$ cat config.mk
export PLATFORM = asap7
export DESIGN_NAME = aes_outport_stream
export DESIGN_NICKNAME = d
export VERILOG_FILES = /design/src/rtl/aes_outport_pkg.sv /design/src/rtl/aes_outport_bank.sv /design/src/rtl/aes_outport_stream.sv
export SDC_FILE = /design/constraint.sdc
export NUM_CORES = 1
export LEC_CHECK = 0
export BUFFER_PORTS_ARGS = -buffer_cell BUFx4_ASAP7_75t_R
export CAP_MARGIN = 15
export CORE_UTILIZATION = 25
export CORNER = TC
export DETAILED_ROUTE_END_ITERATION = 12
export GPL_TIMING_DRIVEN = 0
export PLACE_DENSITY_LB_ADDON = 0.05
export SLEW_MARGIN = 20
export SYNTH_ARGS = -nofsm -noshare
export SYNTH_HDL_FRONTEND = slang
export SYNTH_SLANG_ARGS = --single-unit
$ cat constraint.sdc
# times in ps, capacitances in fF
create_clock -name clk -period 240 [get_ports clk]
set_clock_uncertainty 5 [all_clocks]
set_input_delay 12 -clock clk [delete_from_list [all_inputs] [get_ports clk]]
set_output_delay 12 -clock clk [all_outputs]
set_load 0.5 [all_outputs]
$ cat src/rtl/aes_outport_pkg.sv
// Shared types and sizing helpers for the AES output port stream block.
package aes_outport_pkg;

  typedef enum logic [1:0] {IDLE, LOAD, SHIFT} state_t;

  localparam int PACE_W = 16;

  function automatic int words_per_blk(input int blk_w, input int in_w);
    return blk_w / in_w;
  endfunction

  function automatic int beats_per_blk(input int blk_w, input int out_w);
    return blk_w / out_w;
  endfunction

  // Index width for a 0..n-1 counter or pointer; never narrower than one bit.
  function automatic int idx_w(input int n);
    return (n > 1) ? $clog2(n) : 1;
  endfunction

  // Width of an occupancy counter that must also represent n itself.
  function automatic int cnt_w(input int n);
    return $clog2(n + 1);
  endfunction

endpackage

$ cat src/rtl/aes_outport_bank.sv
// Block buffer: assembles IN_W words into BLK_W entries (first word lands in the MS bits)
// and hands committed entries to the output side in arrival order.
module aes_outport_bank
  import aes_outport_pkg::*;
#(
  parameter int IN_W  = 32,
  parameter int BLK_W = 128,
  parameter int DEPTH = 2,
  localparam int CNT_W = cnt_w(DEPTH)
) (
  input  logic             clk,
  input  logic             rst,
  input  logic [IN_W-1:0]  in_data,
  input  logic             in_valid,
  input  logic             release_blk,
  output logic             full,
  output logic             commit,
  output logic [CNT_W-1:0] count,
  output logic [BLK_W-1:0] rd_block
);

  localparam int WPB   = words_per_blk(BLK_W, IN_W);
  localparam int WC_W  = idx_w(WPB);
  localparam int PTR_W = idx_w(DEPTH);

  logic [BLK_W-1:0] mem [DEPTH];
  logic [WC_W-1:0]  wcnt;
  logic [PTR_W-1:0] wptr;
  logic [PTR_W-1:0] rptr;
  logic             wr;

  // A partially assembled entry always sits in a free slot, so only full blocks stall input.
  assign full     = (count == CNT_W'(DEPTH));
  assign wr       = in_valid & ~full;
  assign commit   = wr & (wcnt == WC_W'(WPB - 1));
  assign rd_block = mem[rptr];

  always_ff @(posedge clk) begin
    if (wr) mem[wptr][BLK_W - 1 - int'(wcnt) * IN_W -: IN_W] <= in_data;
  end

  always_ff @(posedge clk) begin
    if (!rst) begin
      wcnt  <= '0;
      wptr  <= '0;
      rptr  <= '0;
      count <= '0;
    end else begin
      if (wr) wcnt <= (wcnt == WC_W'(WPB - 1)) ? '0 : wcnt + 1'b1;
      if (commit) wptr <= (wptr == PTR_W'(DEPTH - 1)) ? '0 : wptr + 1'b1;
      if (release_blk) rptr <= (rptr == PTR_W'(DEPTH - 1)) ? '0 : rptr + 1'b1;
      case ({commit, release_blk})
        2'b10:   count <= count + 1'b1;
        2'b01:   count <= count - 1'b1;
        default: count <= count;
      endcase
    end
  end

endmodule

$ cat src/rtl/aes_outport_stream.sv
// AES output port: buffers BLK_W result blocks and serialises them MSB-first as OUT_W beats.
// Define AES_OUTPORT_STROBE_EN for legacy pad pacing (2^div_bits cycles per beat, out_ready ignored).
module aes_outport_stream
  import aes_outport_pkg::*;
#(
  parameter int IN_W  = 32,
  parameter int OUT_W = 8,
  parameter int BLK_W = 128,
  parameter int DEPTH = 2
) (
  input  logic             clk,
  input  logic             rst,
  input  logic [3:0]       div_bits,
  input  logic [IN_W-1:0]  in_data,
  input  logic             in_valid,
  output logic             in_ready,
  output logic [OUT_W-1:0] out_data,
  output logic             out_valid,
  input  logic             out_ready,
  output logic             out_last
);

  localparam int BPB   = beats_per_blk(BLK_W, OUT_W);
  localparam int BC_W  = idx_w(BPB);
  localparam int CNT_W = cnt_w(DEPTH);

  state_t           state;
  state_t           state_nxt;
  logic [BLK_W-1:0] shreg;
  logic [BC_W-1:0]  bcnt;
  logic             beat_done;
  logic             last_beat;
  logic             release_blk;
  logic             full;
  logic             commit;
  logic [CNT_W-1:0] count;
  logic [BLK_W-1:0] rd_block;

  aes_outport_bank #(
    .IN_W  (IN_W),
    .BLK_W (BLK_W),
    .DEPTH (DEPTH)
  ) u_bank (
    .clk         (clk),
    .rst         (rst),
    .in_data     (in_data),
    .in_valid    (in_valid),
    .release_blk (release_blk),
    .full        (full),
    .commit      (commit),
    .count       (count),
    .rd_block    (rd_block)
  );

  assign in_ready  = ~full;
  assign last_beat = (bcnt == BC_W'(BPB - 1));
  assign out_data  = (state == SHIFT) ? shreg[BLK_W-1 -: OUT_W] : '0;
  assign out_last  = (state == SHIFT) & last_beat;

`ifdef AES_OUTPORT_STROBE_EN
  logic [3:0]        div_q;
  logic [PACE_W-1:0] pace;
  logic [PACE_W-1:0] period;
  logic              pace_last;
  logic              strobe_hi;
  logic              unused_ready;

  assign unused_ready = out_ready;
  assign period       = PACE_W'(1) << div_q;
  assign pace_last    = (pace == period - 1'b1);
  assign strobe_hi    = (div_q == 4'd0) | (pace < (period >> 1));
  assign out_valid    = (state == SHIFT) & strobe_hi;
  assign beat_done    = (state == SHIFT) & pace_last;

  // Pace period is latched at LOAD so a block never changes speed mid-flight.
  always_ff @(posedge clk) begin
    if (!rst) begin
      div_q <= '0;
      pace  <= '0;
    end else if (state == LOAD) begin
      div_q <= div_bits;
      pace  <= '0;
    end else if (state == SHIFT) begin
      pace <= pace_last ? '0 : pace + 1'b1;
    end
  end
`else
  logic unused_div;

  assign unused_div = ^div_bits;
  assign out_valid  = (state == SHIFT);
  assign beat_done  = out_valid & out_ready;
`endif

  // A commit landing in this very cycle counts as a waiting block, saving a cycle of latency.
  always_comb begin
    state_nxt   = state;
    release_blk = 1'b0;
    case (state)
      IDLE:  if ((count != '0) || commit) state_nxt = LOAD;
      LOAD:  state_nxt = SHIFT;
      SHIFT: begin
        if (beat_done && last_beat) begin
          release_blk = 1'b1;
          state_nxt   = ((count > CNT_W'(1)) || commit) ? LOAD : IDLE;
        end
      end
      default: state_nxt = IDLE;
    endcase
  end

  always_ff @(posedge clk) begin
    if (!rst) begin
      state <= IDLE;
      bcnt  <= '0;
    end else begin
      state <= state_nxt;
      if (state == LOAD) bcnt <= '0;
      else if (beat_done) bcnt <= bcnt + 1'b1;
    end
  end

  always_ff @(posedge clk) begin
    if (state == LOAD) shreg <= rd_block;
    else if (beat_done) shreg <= shreg << OUT_W;
  end

endmodule

==> flow_summary_export.csv, run 1 <==
group,metric,value,unit
worst_setup_path,rrSetupSlack,-52,ps
sta,timing.slew.headroom,72.7,%
clock_network,clk_transition_reported_paths,17,ps
power,max-vdd-ir-drop,8.13,mV
clock_network,cts_tree,"built",
placed_design,numPortBuffers,38,
synth,syn_area_per_cell,0.132,sq um
clock_network,cts-root-to-sink-buffers,3,
floorplanning,floorplan.initialDensity,25.3,%
clock_network,clock_sinks,397,
sta,maxClockFrequency,3430,MHz
detailed_routing,via_per_inst,7.24,
worst_setup_path,r2r_start,"state[0]",
detailed_routing,wirelength_m2,4010,um
synth,ys_seq_elements,397,
power,power.share.sequential,54.1,%
sta,slew_violations,0,
floorplanning,core_area,989,sq um
cells_and_area,final_cells,2482,
outcome,result_of_the_run,"finished, violations left",
global_route,gr-usage-all-layers,8.88,%
cells_and_area,area_delta_synth_final,33.2,%
placed_design,dp.cells,2219,
floorplanning,chipHeight,33.6,um
sta,period_minus_ws_final,292,ps
power,leakagePower,0.397,uW
clock_network,cts-htree-levels,1,
synth,synth_cells,1890,
synth,synth.distinct_cells,27,
power,switching_part_of_the_total,27.4,%
power,power-per-cell-area,20200,nW/um^2
clock_network,clock_tree.root_cell,"BUFx8_ASAP7_75t_R",
flow_run,max-cap-violations,0,
sta,postLayoutSetupSlackWorst,-51.5,ps
cells_and_area,finalInstanceArea,333,sq um
cells_and_area,finalCoreUtilization,33.7,%
worst_setup_path,end_kind,"flop",
power,p_switching,1840,uW
cells_and_area,mostFrequentLayoutCells,"396 x DFFHQNx1_ASAP7_75t_R, 367 x AO21x1_ASAP7_75t_R, 232 x NOR2x2_ASAP7_75t_R",
global_route,grt_start_max_net_pins,21,
min_path,worst_hold_path.num_cells,4,
synth,synth-seq-area-share,46.3,%
detailed_routing,num_vias,18000,
power,report.power.total,6730,uW
detailed_routing,wirelength,8700,um
min_path,hold_class,"in2reg",
synth,netlist_area,250,sq um
detailed_routing,post-route-drc-count,0,
global_route,global_route_wire_length_before_repair,11700,um
detailed_routing,drtIter0Drc,269,
cells_and_area,ff_latch_area,116,sq um
detailed_routing,drtAntennaViolNets,0,
global_route,grt_pass1_vias,15800,
clock_network,numCtsBuffers,25,
worst_setup_path,timing_worst_setup_path_type,"reg2reg",
power,clockPowerShare,24.6,%
sta,unrepaired_setup_endpoints_after_global_routing,"yes",
floorplanning,pin_count,51,
floorplanning,die_area,1130,sq um
worst_setup_path,path_max_fanout,10,
global_route,grt.overflow.total,0,
worst_setup_path,critical_path.startpoint_type,"flop",
cells_and_area,fillers,4579,
detailed_routing,routedWlPerCell,3.50,um
sta,setup_viol_count_final,406,
sta,timing.final.crit_share,121,%
worst_setup_path,worst_ep_arrival_time,375,ps
min_path,worst_hold_startpoint,"in_data[14]",
worst_setup_path,r2r_cells,9,
worst_setup_path,rr_endpoint,"shreg[114]",
floorplanning,rows,116,
placed_design,place_area,267,sq um
cells_and_area,layout-drive-gt1-share,45.4,%
placed_design,detailed_place_hpwl,5390,um
sta,setup_tns,-10202,ps
cells_and_area,design.final.nets,2214,
synth,synth_warn,1,
cells_and_area,footprint_of_the_multi_input_gates,130,sq um
detailed_routing,m4WireLength,397,um
sta,final_hold_viol_count,0,
outcome,violated_checks,"negative setup slack",
placed_design,globalplace.congestion,0.547,
sta,timing_worst_slew_pin_value,87.4,ps
floorplanning,die_w,33.6,um
cells_and_area,diodes,0,
power,power.combinational.fraction,21.3,%
min_path,min_to,"u_bank.mem[1][14]",
synth,synthesis.nets,1930,
detailed_routing,route.m3.wl,4170,um
worst_setup_path,required,323,ps
clock_network,clk-insertion-delay-late,102,ps
cells_and_area,layout_commonest_cell,"DFFHQNx1_ASAP7_75t_R",
power,power_report.internal_total,4880,uW
detailed_routing,drt_first_pass_iters,4,
## how the worst max path moves through the flow
| stage | from | endpoint | depth (start not counted) |
|---|---|---|---|
| after floorplan | u_bank.count[0] | u_bank.mem[0][10] | 8 |
| after global placement | state[0] | shreg[50] | 5 |
| after detailed placement | state[0] | shreg[49] | 5 |
| after CTS | state[1] | out_data[1] | 5 |
| after global routing | state[1] | out_data[1] | 5 |
| final | state[0] | shreg[114] | 9 |
## metrics by stage
step	hold slack, ps	setup slack (ps)
floorplan	9.05	-12.1
global placement	41.2	-60.6
detailed placement	41.8	-60.3
CTS	0.158	-50.9
global route	0.997	-62.6
finish	3.36	-51.5
## what timing repair did
item | CTS | global route
pin swaps | 58 | 37
setup endpoints to repair | 406 | 405
hold buffers | 97 | 3
gates cloned | 59 | 11
gates resized for setup | 574 | 147
endpoints found under the hold margin | 269 | 3
setup buffers | 46 | 26
## worst max-delay path, cell delays in order (launching register included)
cell and delay [ps]:
DFFHQNx1_ASAP7_75t_R 63, BUFx3_ASAP7_75t_R 28, INVx3_ASAP7_75t_R 9, BUFx6f_ASAP7_75t_R 17, AND2x4_ASAP7_75t_R 25, BUFx6f_ASAP7_75t_R 22, BUFx12f_ASAP7_75t_R 21, BUFx12f_ASAP7_75t_R 22
OA211x2_ASAP7_75t_R 37, AO21x1_ASAP7_75t_R 22
## logic make-up after synthesis
kind of cell	count (synthesis)	synth area share, %
compound gates	645	25.7
xor+xnor	4	0.256
buf+inv	285	8.06
flops	397	46.3
simple gates	559	19.7
## power groups by stage
| stage | clock, uW | sequential [uW] | combinational [uW] |
|---|---|---|---|
| floorplan | 0 | 3540 | 1100 |
| global placement | 0 | 3630 | 1230 |
| detailed placement | 0 | 3630 | 1230 |
| CTS | 1680 | 3630 | 1410 |
| global route | 1740 | 3680 | 1510 |
| finish | 1650 | 3640 | 1430 |
## per-layer routing
metal,share of wire [%],track usage [%],vias to the layer above
M1,-,-,6774
M2,46,22.8,10500
M3,48,18.0,615
M4,4.6,1.30,79
M5,1.4,0.900,2
M6,0,0,0
M7,0,0,-
## flip-flops by register name, indices dropped and copies added (netlist names), named ones only
register      cells
bcnt              4
u_bank.rptr       1
u_bank.wptr       1
state             2
u_bank.mem      256
u_bank.wcnt       2
u_bank.count      2
shreg           128
## Yosys cell counts (all sizes together)
| master | instances | area [sq um] |
|---|---|---|
| OR2 | 1 | 0.0875 |
| NOR3 | 2 | 0.321 |
| NAND2 | 134 | 11.8 |
| XNOR2 | 3 | 0.481 |
| XOR2 | 1 | 0.160 |
| AOI21 | 123 | 14.3 |
| INV | 131 | 5.77 |
| AND2 | 138 | 12.1 |
| OR3 | 10 | 0.875 |
| NOR2 | 257 | 22.5 |
| DFFHQN | 397 | 116 |
| OA211 | 123 | 14.3 |
| BUF | 154 | 14.4 |
| OAI21 | 17 | 1.98 |
| OA21 | 6 | 0.612 |
| OR4 | 4 | 0.408 |
| AND4 | 5 | 0.525 |
| AND3 | 8 | 0.700 |
| AO21 | 376 | 33.0 |
## layout make-up
cell class / count / area share [%]
Inverter: 131 / 1.75
Timing Repair Buffer: 264 / 11.0
Clock inverter: 2 / 0.0656
Multi-Input combinational cell: 1209 / 39.0
Buffer: 146 / 7.75
Clock buffer: 42 / 3.13
Sequential cell: 397 / 34.7
Tap cell: 291 / 2.55
(Power assumes the default switching activity.)
==> inputs of run 2 (changes only) <==
ABC_AREA = 1   (was unset)
MAX_ROUTING_LAYER = M5   (was unset)
PLACE_DENSITY = 0.49   (was unset)
PLACE_DENSITY_LB_ADDON = unset   (was 0.05)
==> run 2 against run 1 <==
Effect of this change:
- the flow still finishes with violations (negative setup slack)
- clock power decreased by 3%
- critical path depth decreased by 1
- die area decreased by 0.19%
- largest power group unchanged
- via count increased by 0.98%
- sequential cell count unchanged
- count of clock-buffer cells in the layout decreased by 2
- wire length decreased by 14%
- design area decreased by 2.5%
- synthesized cell count decreased by 3.7%
- sequential share of layout area increased by 0.87 points
==> flow_summary_export.csv, run 2 <==
group,metric,value,unit
global_route,grt_start_max_net_pins,23,
power,clockPowerShare,21.1,%
global_route,global_route_wire_length_before_repair,10600,um
synth,synthMostInstantiatedCell,"AO21x1_ASAP7_75t_R",
cells_and_area,reg_top3,"u_bank.mem: 256 flops, shreg: 128 flops, bcnt: 4 flops",
placed_design,globalplace.congestion,0.617,
detailed_routing,route.m3.wl,3690,um
worst_setup_path,path_max_fanout,6,
power,p_switching,2230,uW
sta,postLayoutSetupSlackWorst,-42.1,ps
worst_setup_path,critical_path.startpoint_type,"flop",
synth,synthesis.nets,1861,
floorplanning,die_area,1130,sq um
sta,period_minus_ws_final,282,ps
cells_and_area,largest_reg_flops,256,
synth,synth-seq-area-share,46.4,%
worst_setup_path,timing_worst_setup_path_type,"reg2reg",
floorplanning,core_area,988,sq um
sta,timing.slew.headroom,49.2,%
power,power.share.sequential,45.7,%
global_route,grt.overflow.total,0,
detailed_routing,drtAntennaViolNets,0,
sta,timing.final.crit_share,118,%
detailed_routing,drtIter0Drc,327,
floorplanning,die_w,33.6,um
synth,synth_warn,1,
clock_network,numCtsBuffers,24,
floorplanning,floorplan.initialDensity,25.3,%
synth,synth_top_cells_by_count,"427 x AO21x1_ASAP7_75t_R, 397 x DFFHQNx1_ASAP7_75t_R, 193 x OAI21x1_ASAP7_75t_R, 167 x NAND2x1_ASAP7_75t_R, 129 x INVx1_ASAP7_75t_R",
cells_and_area,final_cells,2470,
clock_network,clk_transition_reported_paths,16,ps
worst_setup_path,worst_ep_arrival_time,355,ps
synth,synth.top_cells.by_area,"DFFHQNx1_ASAP7_75t_R 46%, AO21x1_ASAP7_75t_R 15%, OAI21x1_ASAP7_75t_R 9.0%, NAND2x1_ASAP7_75t_R 5.9%, AOI22x1_ASAP7_75t_R 4.4%",
detailed_routing,routedWlPerCell,3.03,um
sta,setup_viol_count_final,406,
power,max-vdd-ir-drop,7.03,mV
cells_and_area,mostFrequentLayoutCells,"425 x AO21x1_ASAP7_75t_R, 396 x DFFHQNx1_ASAP7_75t_R, 193 x OAI21x1_ASAP7_75t_R",
worst_setup_path,required,313,ps
clock_network,cts-root-to-sink-buffers,3,
synth,syn_area_per_cell,0.137,sq um
placed_design,numPortBuffers,46,
global_route,grt_pass1_vias,16500,
detailed_routing,wirelength,7490,um
cells_and_area,ff_latch_area,116,sq um
clock_network,cts_tree,"built",
cells_and_area,register_with_the_most_flip_flops,"u_bank.mem",
synth,synth_top_cell_by_area,"DFFHQNx1_ASAP7_75t_R",
sta,timing_worst_slew_pin_value,163,ps
worst_setup_path,critical_path.startpoint,"state[0]",
power,switching_part_of_the_total,29.4,%
placed_design,setup_slack_after_placement,-83.2,ps
floorplanning,rows,116,
placed_design,dp.cells,2158,
detailed_routing,post-route-drc-count,0,
worst_setup_path,end_kind,"flop",
detailed_routing,m4WireLength,478,um
detailed_routing,wirelength_m2,3200,um
outcome,result_of_the_run,"finished, violations left",
worst_setup_path,r2r_start,"state[0]",
placed_design,detailed_place_hpwl,4950,um
synth,synth_cells,1821,
cells_and_area,fillers,4329,
power,power.combinational.fraction,33.2,%
min_path,hold_class,"in2reg",
synth,synth.top_cell.area_share,46.4,%
min_path,worst_hold_startpoint,"in_valid",
detailed_routing,drt_first_pass_iters,4,
cells_and_area,footprint_of_the_multi_input_gates,122,sq um
power,power_report.internal_total,5370,uW
synth,postSynth.asyncResetShare,0,%
synth,ys_seq_elements,397,
synth,yosys_most_used_dff,"DFFHQNx1_ASAP7_75t_R",
synth,synth.distinct_cells,32,
clock_network,clock_sinks,397,
cells_and_area,area_delta_synth_final,30.2,%
flow_run,max-cap-violations,0,
sta,maxClockFrequency,3540,MHz
sta,unrepaired_setup_endpoints_after_global_routing,"yes",
synth,netlist_area,250,sq um
sta,slew_violations,0,
cells_and_area,layout_commonest_cell,"AO21x1_ASAP7_75t_R",
power,power-per-cell-area,23400,nW/um^2
cells_and_area,finalCoreUtilization,32.9,%
detailed_routing,highest-signal-layer,"M5",
sta,final_hold_viol_count,0,
clock_network,clk-insertion-delay-late,98,ps
power,leakagePower,0.366,uW
detailed_routing,num_vias,18100,
floorplanning,chipHeight,33.6,um
floorplanning,pin_count,51,
cells_and_area,design.final.nets,2202,
detailed_routing,via_per_inst,7.34,
outcome,violated_checks,"negative setup slack",
global_route,gr-usage-all-layers,10.2,%
clock_network,cts-htree-levels,1,
cells_and_area,diodes,0,
cells_and_area,layout-drive-gt1-share,35.2,%
sta,setup_tns,-10961,ps
power,report.power.total,7600,uW
clock_network,clock_tree.root_cell,"BUFx8_ASAP7_75t_R",
[run 2: cell types whose count changed in the layout (fill, tap and decap cells not counted), sizes merged, moves of 76 or more]
| cell | previous run | this run |
|---|---|---|
| AOI22 | 0 | 76 |
| NOR2 | 257 | 76 |
| AOI21 | 123 | 5 |
| OA211 | 123 | 0 |
| OAI21 | 17 | 193 |
| AND2 | 139 | 2 |
| OA21 | 6 | 88 |
[run 2: cell type report]
class | count | share of cell area (%)
Timing Repair Buffer | 317 | 11.7
Clock buffer | 40 | 3.13
Inverter | 142 | 2.04
Multi-Input combinational cell | 1133 | 37.7
Tap cell | 291 | 2.61
Buffer | 147 | 7.12
Sequential cell | 397 | 35.6
Clock inverter | 3 | 0.153
[run 2: layer usage]
metal  vias to the layer above  GRT usage, %
M7                           -             -
M6                           0             -
M5                           0         0.745
M4                          82          1.61
M3                         744          16.3
M2                       10400          19.1
M1                        6885             -
[run 2: kinds of logic (layout without fill, tap and decap cells)]
| family | after synthesis | in the layout | share of synthesized area (%) |
|---|---|---|---|
| xor+xnor | 3 | 3 | 0.193 |
| buf+inv | 294 | 649 | 7.82 |
| flops | 397 | 397 | 46.4 |
| compound gates | 852 | 852 | 35.7 |
| simple gates | 275 | 278 | 9.90 |
[run 2: worst paths after layout]
kind,endpoint,slack (ps),depth (start not counted)
max reg2reg,shreg[126],-42,8
min reg2reg,shreg[109],48,1
max,shreg[126],-42,8
min,u_bank.wcnt[0],5,6
[run 2: critical path, stage by stage, from the launching register on]
cell,delay (ps)
DFFHQNx1_ASAP7_75t_R,60
INVx2_ASAP7_75t_R,19
NAND2x2_ASAP7_75t_R,22
BUFx6f_ASAP7_75t_R,29
BUFx12f_ASAP7_75t_R,22
BUFx12f_ASAP7_75t_R,27
AO21x1_ASAP7_75t_R,24
AO21x1_ASAP7_75t_R,26
AOI22x1_ASAP7_75t_R,15
[run 2: per-stage QoR]
stage,hold WS (ps),area [sq um]
2_1_floorplan,9.56,255
3_3_place_gp,42.8,268
3_5_place_dp,42.9,268
4_1_cts,1.70,321
5_1_grt,0.428,325
6_report,5.14,325
[run 2: power groups by stage]
| stage | Combinational, uW | Clock [uW] | Sequential [uW] |
|---|---|---|---|
| 3_3_place_gp | 1990 | 0 | 3520 |
| 4_1_cts | 2500 | 1620 | 3480 |
| 6_report | 2520 | 1600 | 3470 |
| 3_5_place_dp | 2000 | 0 | 3520 |
| 2_1_floorplan | 1770 | 0 | 3430 |
| 5_1_grt | 2630 | 1680 | 3500 |
[run 2: timing repair]
item	CTS	global route
pin swaps	34	36
hold buffers	133	0
setup endpoints to repair	407	407
hold endpoints to repair	231	0
resized for setup	437	72
setup buffers	63	15
gates cloned	62	7
==> inputs of run 3 (changes only) <==
BUFFER_PORTS_ARGS = -buffer_cell BUFx2_ASAP7_75t_R   (was -buffer_cell BUFx4_ASAP7_75t_R)
GPL_ROUTABILITY_DRIVEN = 0   (was unset)
==> run 3 against run 2 <==
Effect of this change:
- the flow still finishes with violations (negative setup slack)
- sequential cell count is the same
- cell count fell by 1.2%
- sequential share of layout area is 1.4 points higher
- count of clock-buffer cells in the layout decreased by 4
- first-iteration DRC count decreased by 1.2%
- non-clock buffer count decreased by 23
- critical endpoint is now u_bank.mem[1][81]
==> flow_summary_export.csv, run 3 (synthesis gave the netlist of run 2 again) <==
group,metric,value,unit
power,power.share.sequential,47.1,%
sta,period_minus_ws_final,282,ps
floorplanning,chipHeight,33.6,um
clock_network,clk_transition_reported_paths,20,ps
cells_and_area,diodes,0,
sta,unrepaired_setup_endpoints_after_global_routing,"yes",
global_route,grt_pass1_vias,16300,
cells_and_area,design.final.nets,2176,
power,clockPowerShare,19.8,%
detailed_routing,drtIter0Drc,323,
detailed_routing,drt_first_pass_iters,4,
worst_setup_path,r2r_start,"u_bank.count[1]",
sta,maxClockFrequency,3540,MHz
cells_and_area,largest_reg_flops,256,
worst_setup_path,rr_endpoint,"u_bank.mem[1][81]",
worst_setup_path,critical_path.startpoint,"u_bank.count[1]",
placed_design,numPortBuffers,46,
clock_network,cts-root-to-sink-buffers,3,
detailed_routing,drtAntennaViolNets,0,
cells_and_area,mostFrequentLayoutCells,"426 x AO21x1_ASAP7_75t_R, 396 x DFFHQNx1_ASAP7_75t_R, 229 x BUFx2_ASAP7_75t_R",
detailed_routing,m4WireLength,477,um
power,switching_part_of_the_total,29.7,%
outcome,result_of_the_run,"finished, violations left",
min_path,worst_hold_startpoint,"in_data[15]",
floorplanning,rows,116,
placed_design,detailed_place_hpwl,4940,um
min_path,min_to,"u_bank.mem[0][15]",
cells_and_area,final_cells,2440,
floorplanning,pin_count,51,
min_path,hold_class,"in2reg",
floorplanning,floorplan.initialDensity,25.3,%
sta,final_hold_viol_count,0,
clock_network,numCtsBuffers,23,
detailed_routing,wirelength,7280,um
clock_network,clock_tree.root_cell,"BUFx8_ASAP7_75t_R",
min_path,worst_hold_path.num_cells,6,
power,report.power.total,7360,uW
cells_and_area,register_with_the_most_flip_flops,"u_bank.mem",
sta,setup_viol_count_final,401,
worst_setup_path,r2r_cells,8,
detailed_routing,post-route-drc-count,0,
clock_network,cts_tree,"built",
clock_network,cts-htree-levels,1,
clock_network,clock_sinks,397,
outcome,violated_checks,"negative setup slack",
global_route,gr-usage-all-layers,9.75,%
sta,timing.final.crit_share,118,%
floorplanning,die_w,33.6,um
worst_setup_path,timing_worst_setup_path_type,"reg2reg",
sta,hold_slack,4.00,ps
worst_setup_path,critical_path.startpoint_type,"flop",
placed_design,dp.cells,2158,
sta,postLayoutSetupSlackWorst,-42.1,ps
cells_and_area,area_delta_synth_final,25.1,%
global_route,global_route_wire_length_before_repair,10200,um
sta,timing.slew.headroom,49.2,%
sta,slew_violations,0,
power,leakagePower,0.335,uW
power,p_switching,2190,uW
floorplanning,die_area,1130,sq um
cells_and_area,reg_top3,"u_bank.mem: 256 flops, shreg: 128 flops, bcnt: 4 flops",
worst_setup_path,path_max_fanout,10,
cells_and_area,layout_commonest_cell,"AO21x1_ASAP7_75t_R",
detailed_routing,routedWlPerCell,2.98,um
detailed_routing,via_per_inst,7.33,
power,power_report.internal_total,5180,uW
clock_network,clk-insertion-delay-late,95,ps
flow_run,max-cap-violations,0,
detailed_routing,route.m3.wl,3570,um
floorplanning,core_area,988,sq um
cells_and_area,layout-drive-gt1-share,33.0,%
sta,timing_worst_slew_pin_value,162,ps
global_route,grt_start_max_net_pins,23,
detailed_routing,num_vias,17900,
worst_setup_path,worst_ep_arrival_time,349,ps
cells_and_area,finalInstanceArea,312,sq um
power,max-vdd-ir-drop,7.46,mV
worst_setup_path,required,307,ps
placed_design,place_area,267,sq um
worst_setup_path,end_kind,"flop",
detailed_routing,wirelength_m2,3110,um
global_route,grt.overflow.total,0,
worst_setup_path,rrSetupSlack,-42,ps
power,power-per-cell-area,23600,nW/um^2
power,power.combinational.fraction,33.1,%
==> run 3: cell types whose count changed in the layout (fill, tap and decap cells not counted), sizes merged <==
| cell | before | now |
|---|---|---|
| BUF | 504 | 477 |
| NAND2 | 176 | 174 |
| CKINVDC | 1 | 0 |
==> run 3: how the worst max path moves through the flow <==
stage / cells after the start / slack (ps) / endpoint
finish: 8 / -42 / u_bank.mem[1][81]
global placement: 6 / -75 / shreg[96]
global route: 8 / -48 / u_bank.mem[1][80]
CTS: 8 / -38 / u_bank.mem[0][99]
detailed placement: 7 / -77 / u_bank.mem[0][23]
floorplan: 7 / -27 / shreg[50]
==> run 3: final cells by class <==
type | count | area (sq um)
sequential | 397 | 116
tap | 291 | 8.49
clock inverter | 2 | 0.146
inverter | 142 | 6.62
multi-input combinational | 1131 | 121
clock buffer | 36 | 8.84
fill | 4360 | 675
timing repair buffer | 292 | 30.2
buffer | 149 | 21.7
==> run 3: routing by layer <==
layer	track usage (%)	part of all wire, %	vias to the layer above
M1	-	-	6826
M3	15.5	49	716
M6	-	0	0
M7	-	0	-
M5	0.695	1.6	0
M2	18.2	43	10300
M4	1.76	6.6	78
==> run 3: worst max-delay path, stage by stage, from the launching register on <==
cell                  delay, ps
DFFHQNx1_ASAP7_75t_R         62
INVx3_ASAP7_75t_R            13
AOI21x1_ASAP7_75t_R          21
BUFx6f_ASAP7_75t_R           25
AND3x4_ASAP7_75t_R           32
NAND2x2_ASAP7_75t_R          32
BUFx6f_ASAP7_75t_R           36
NAND2x1_ASAP7_75t_R          13
OAI21x1_ASAP7_75t_R           9
==> run 3: power groups by stage <==
stage	clock network, uW	logic [uW]	registers (uW)
after floorplan	0	1770	3430
after CTS	1470	2280	3470
after global placement	0	1980	3520
after detailed placement	0	1990	3510
after global routing	1520	2540	3500
final	1460	2440	3470
==> run 3: metrics by stage <==
step | TNS (ps) | utilization [%] | setup slack [ps]
global placement | -20773 | 27.0 | -75.4
floorplan | -6276 | - | -27.3
CTS | -10697 | 30.6 | -37.8
global route | -14183 | 31.6 | -48.3
detailed placement | -21340 | 27.0 | -77.3
finish | -11436 | 31.6 | -42.1
==> run 3: timing repair <==
item                                    in CTS  in global routing
setup buffers                               39                 19
gates cloned                                29                 20
endpoints found under the setup margin     405                401
hold endpoints to repair                   254                  5
resized for setup                          219                158
pin swaps                                   12                 43
hold buffers                               136                  5
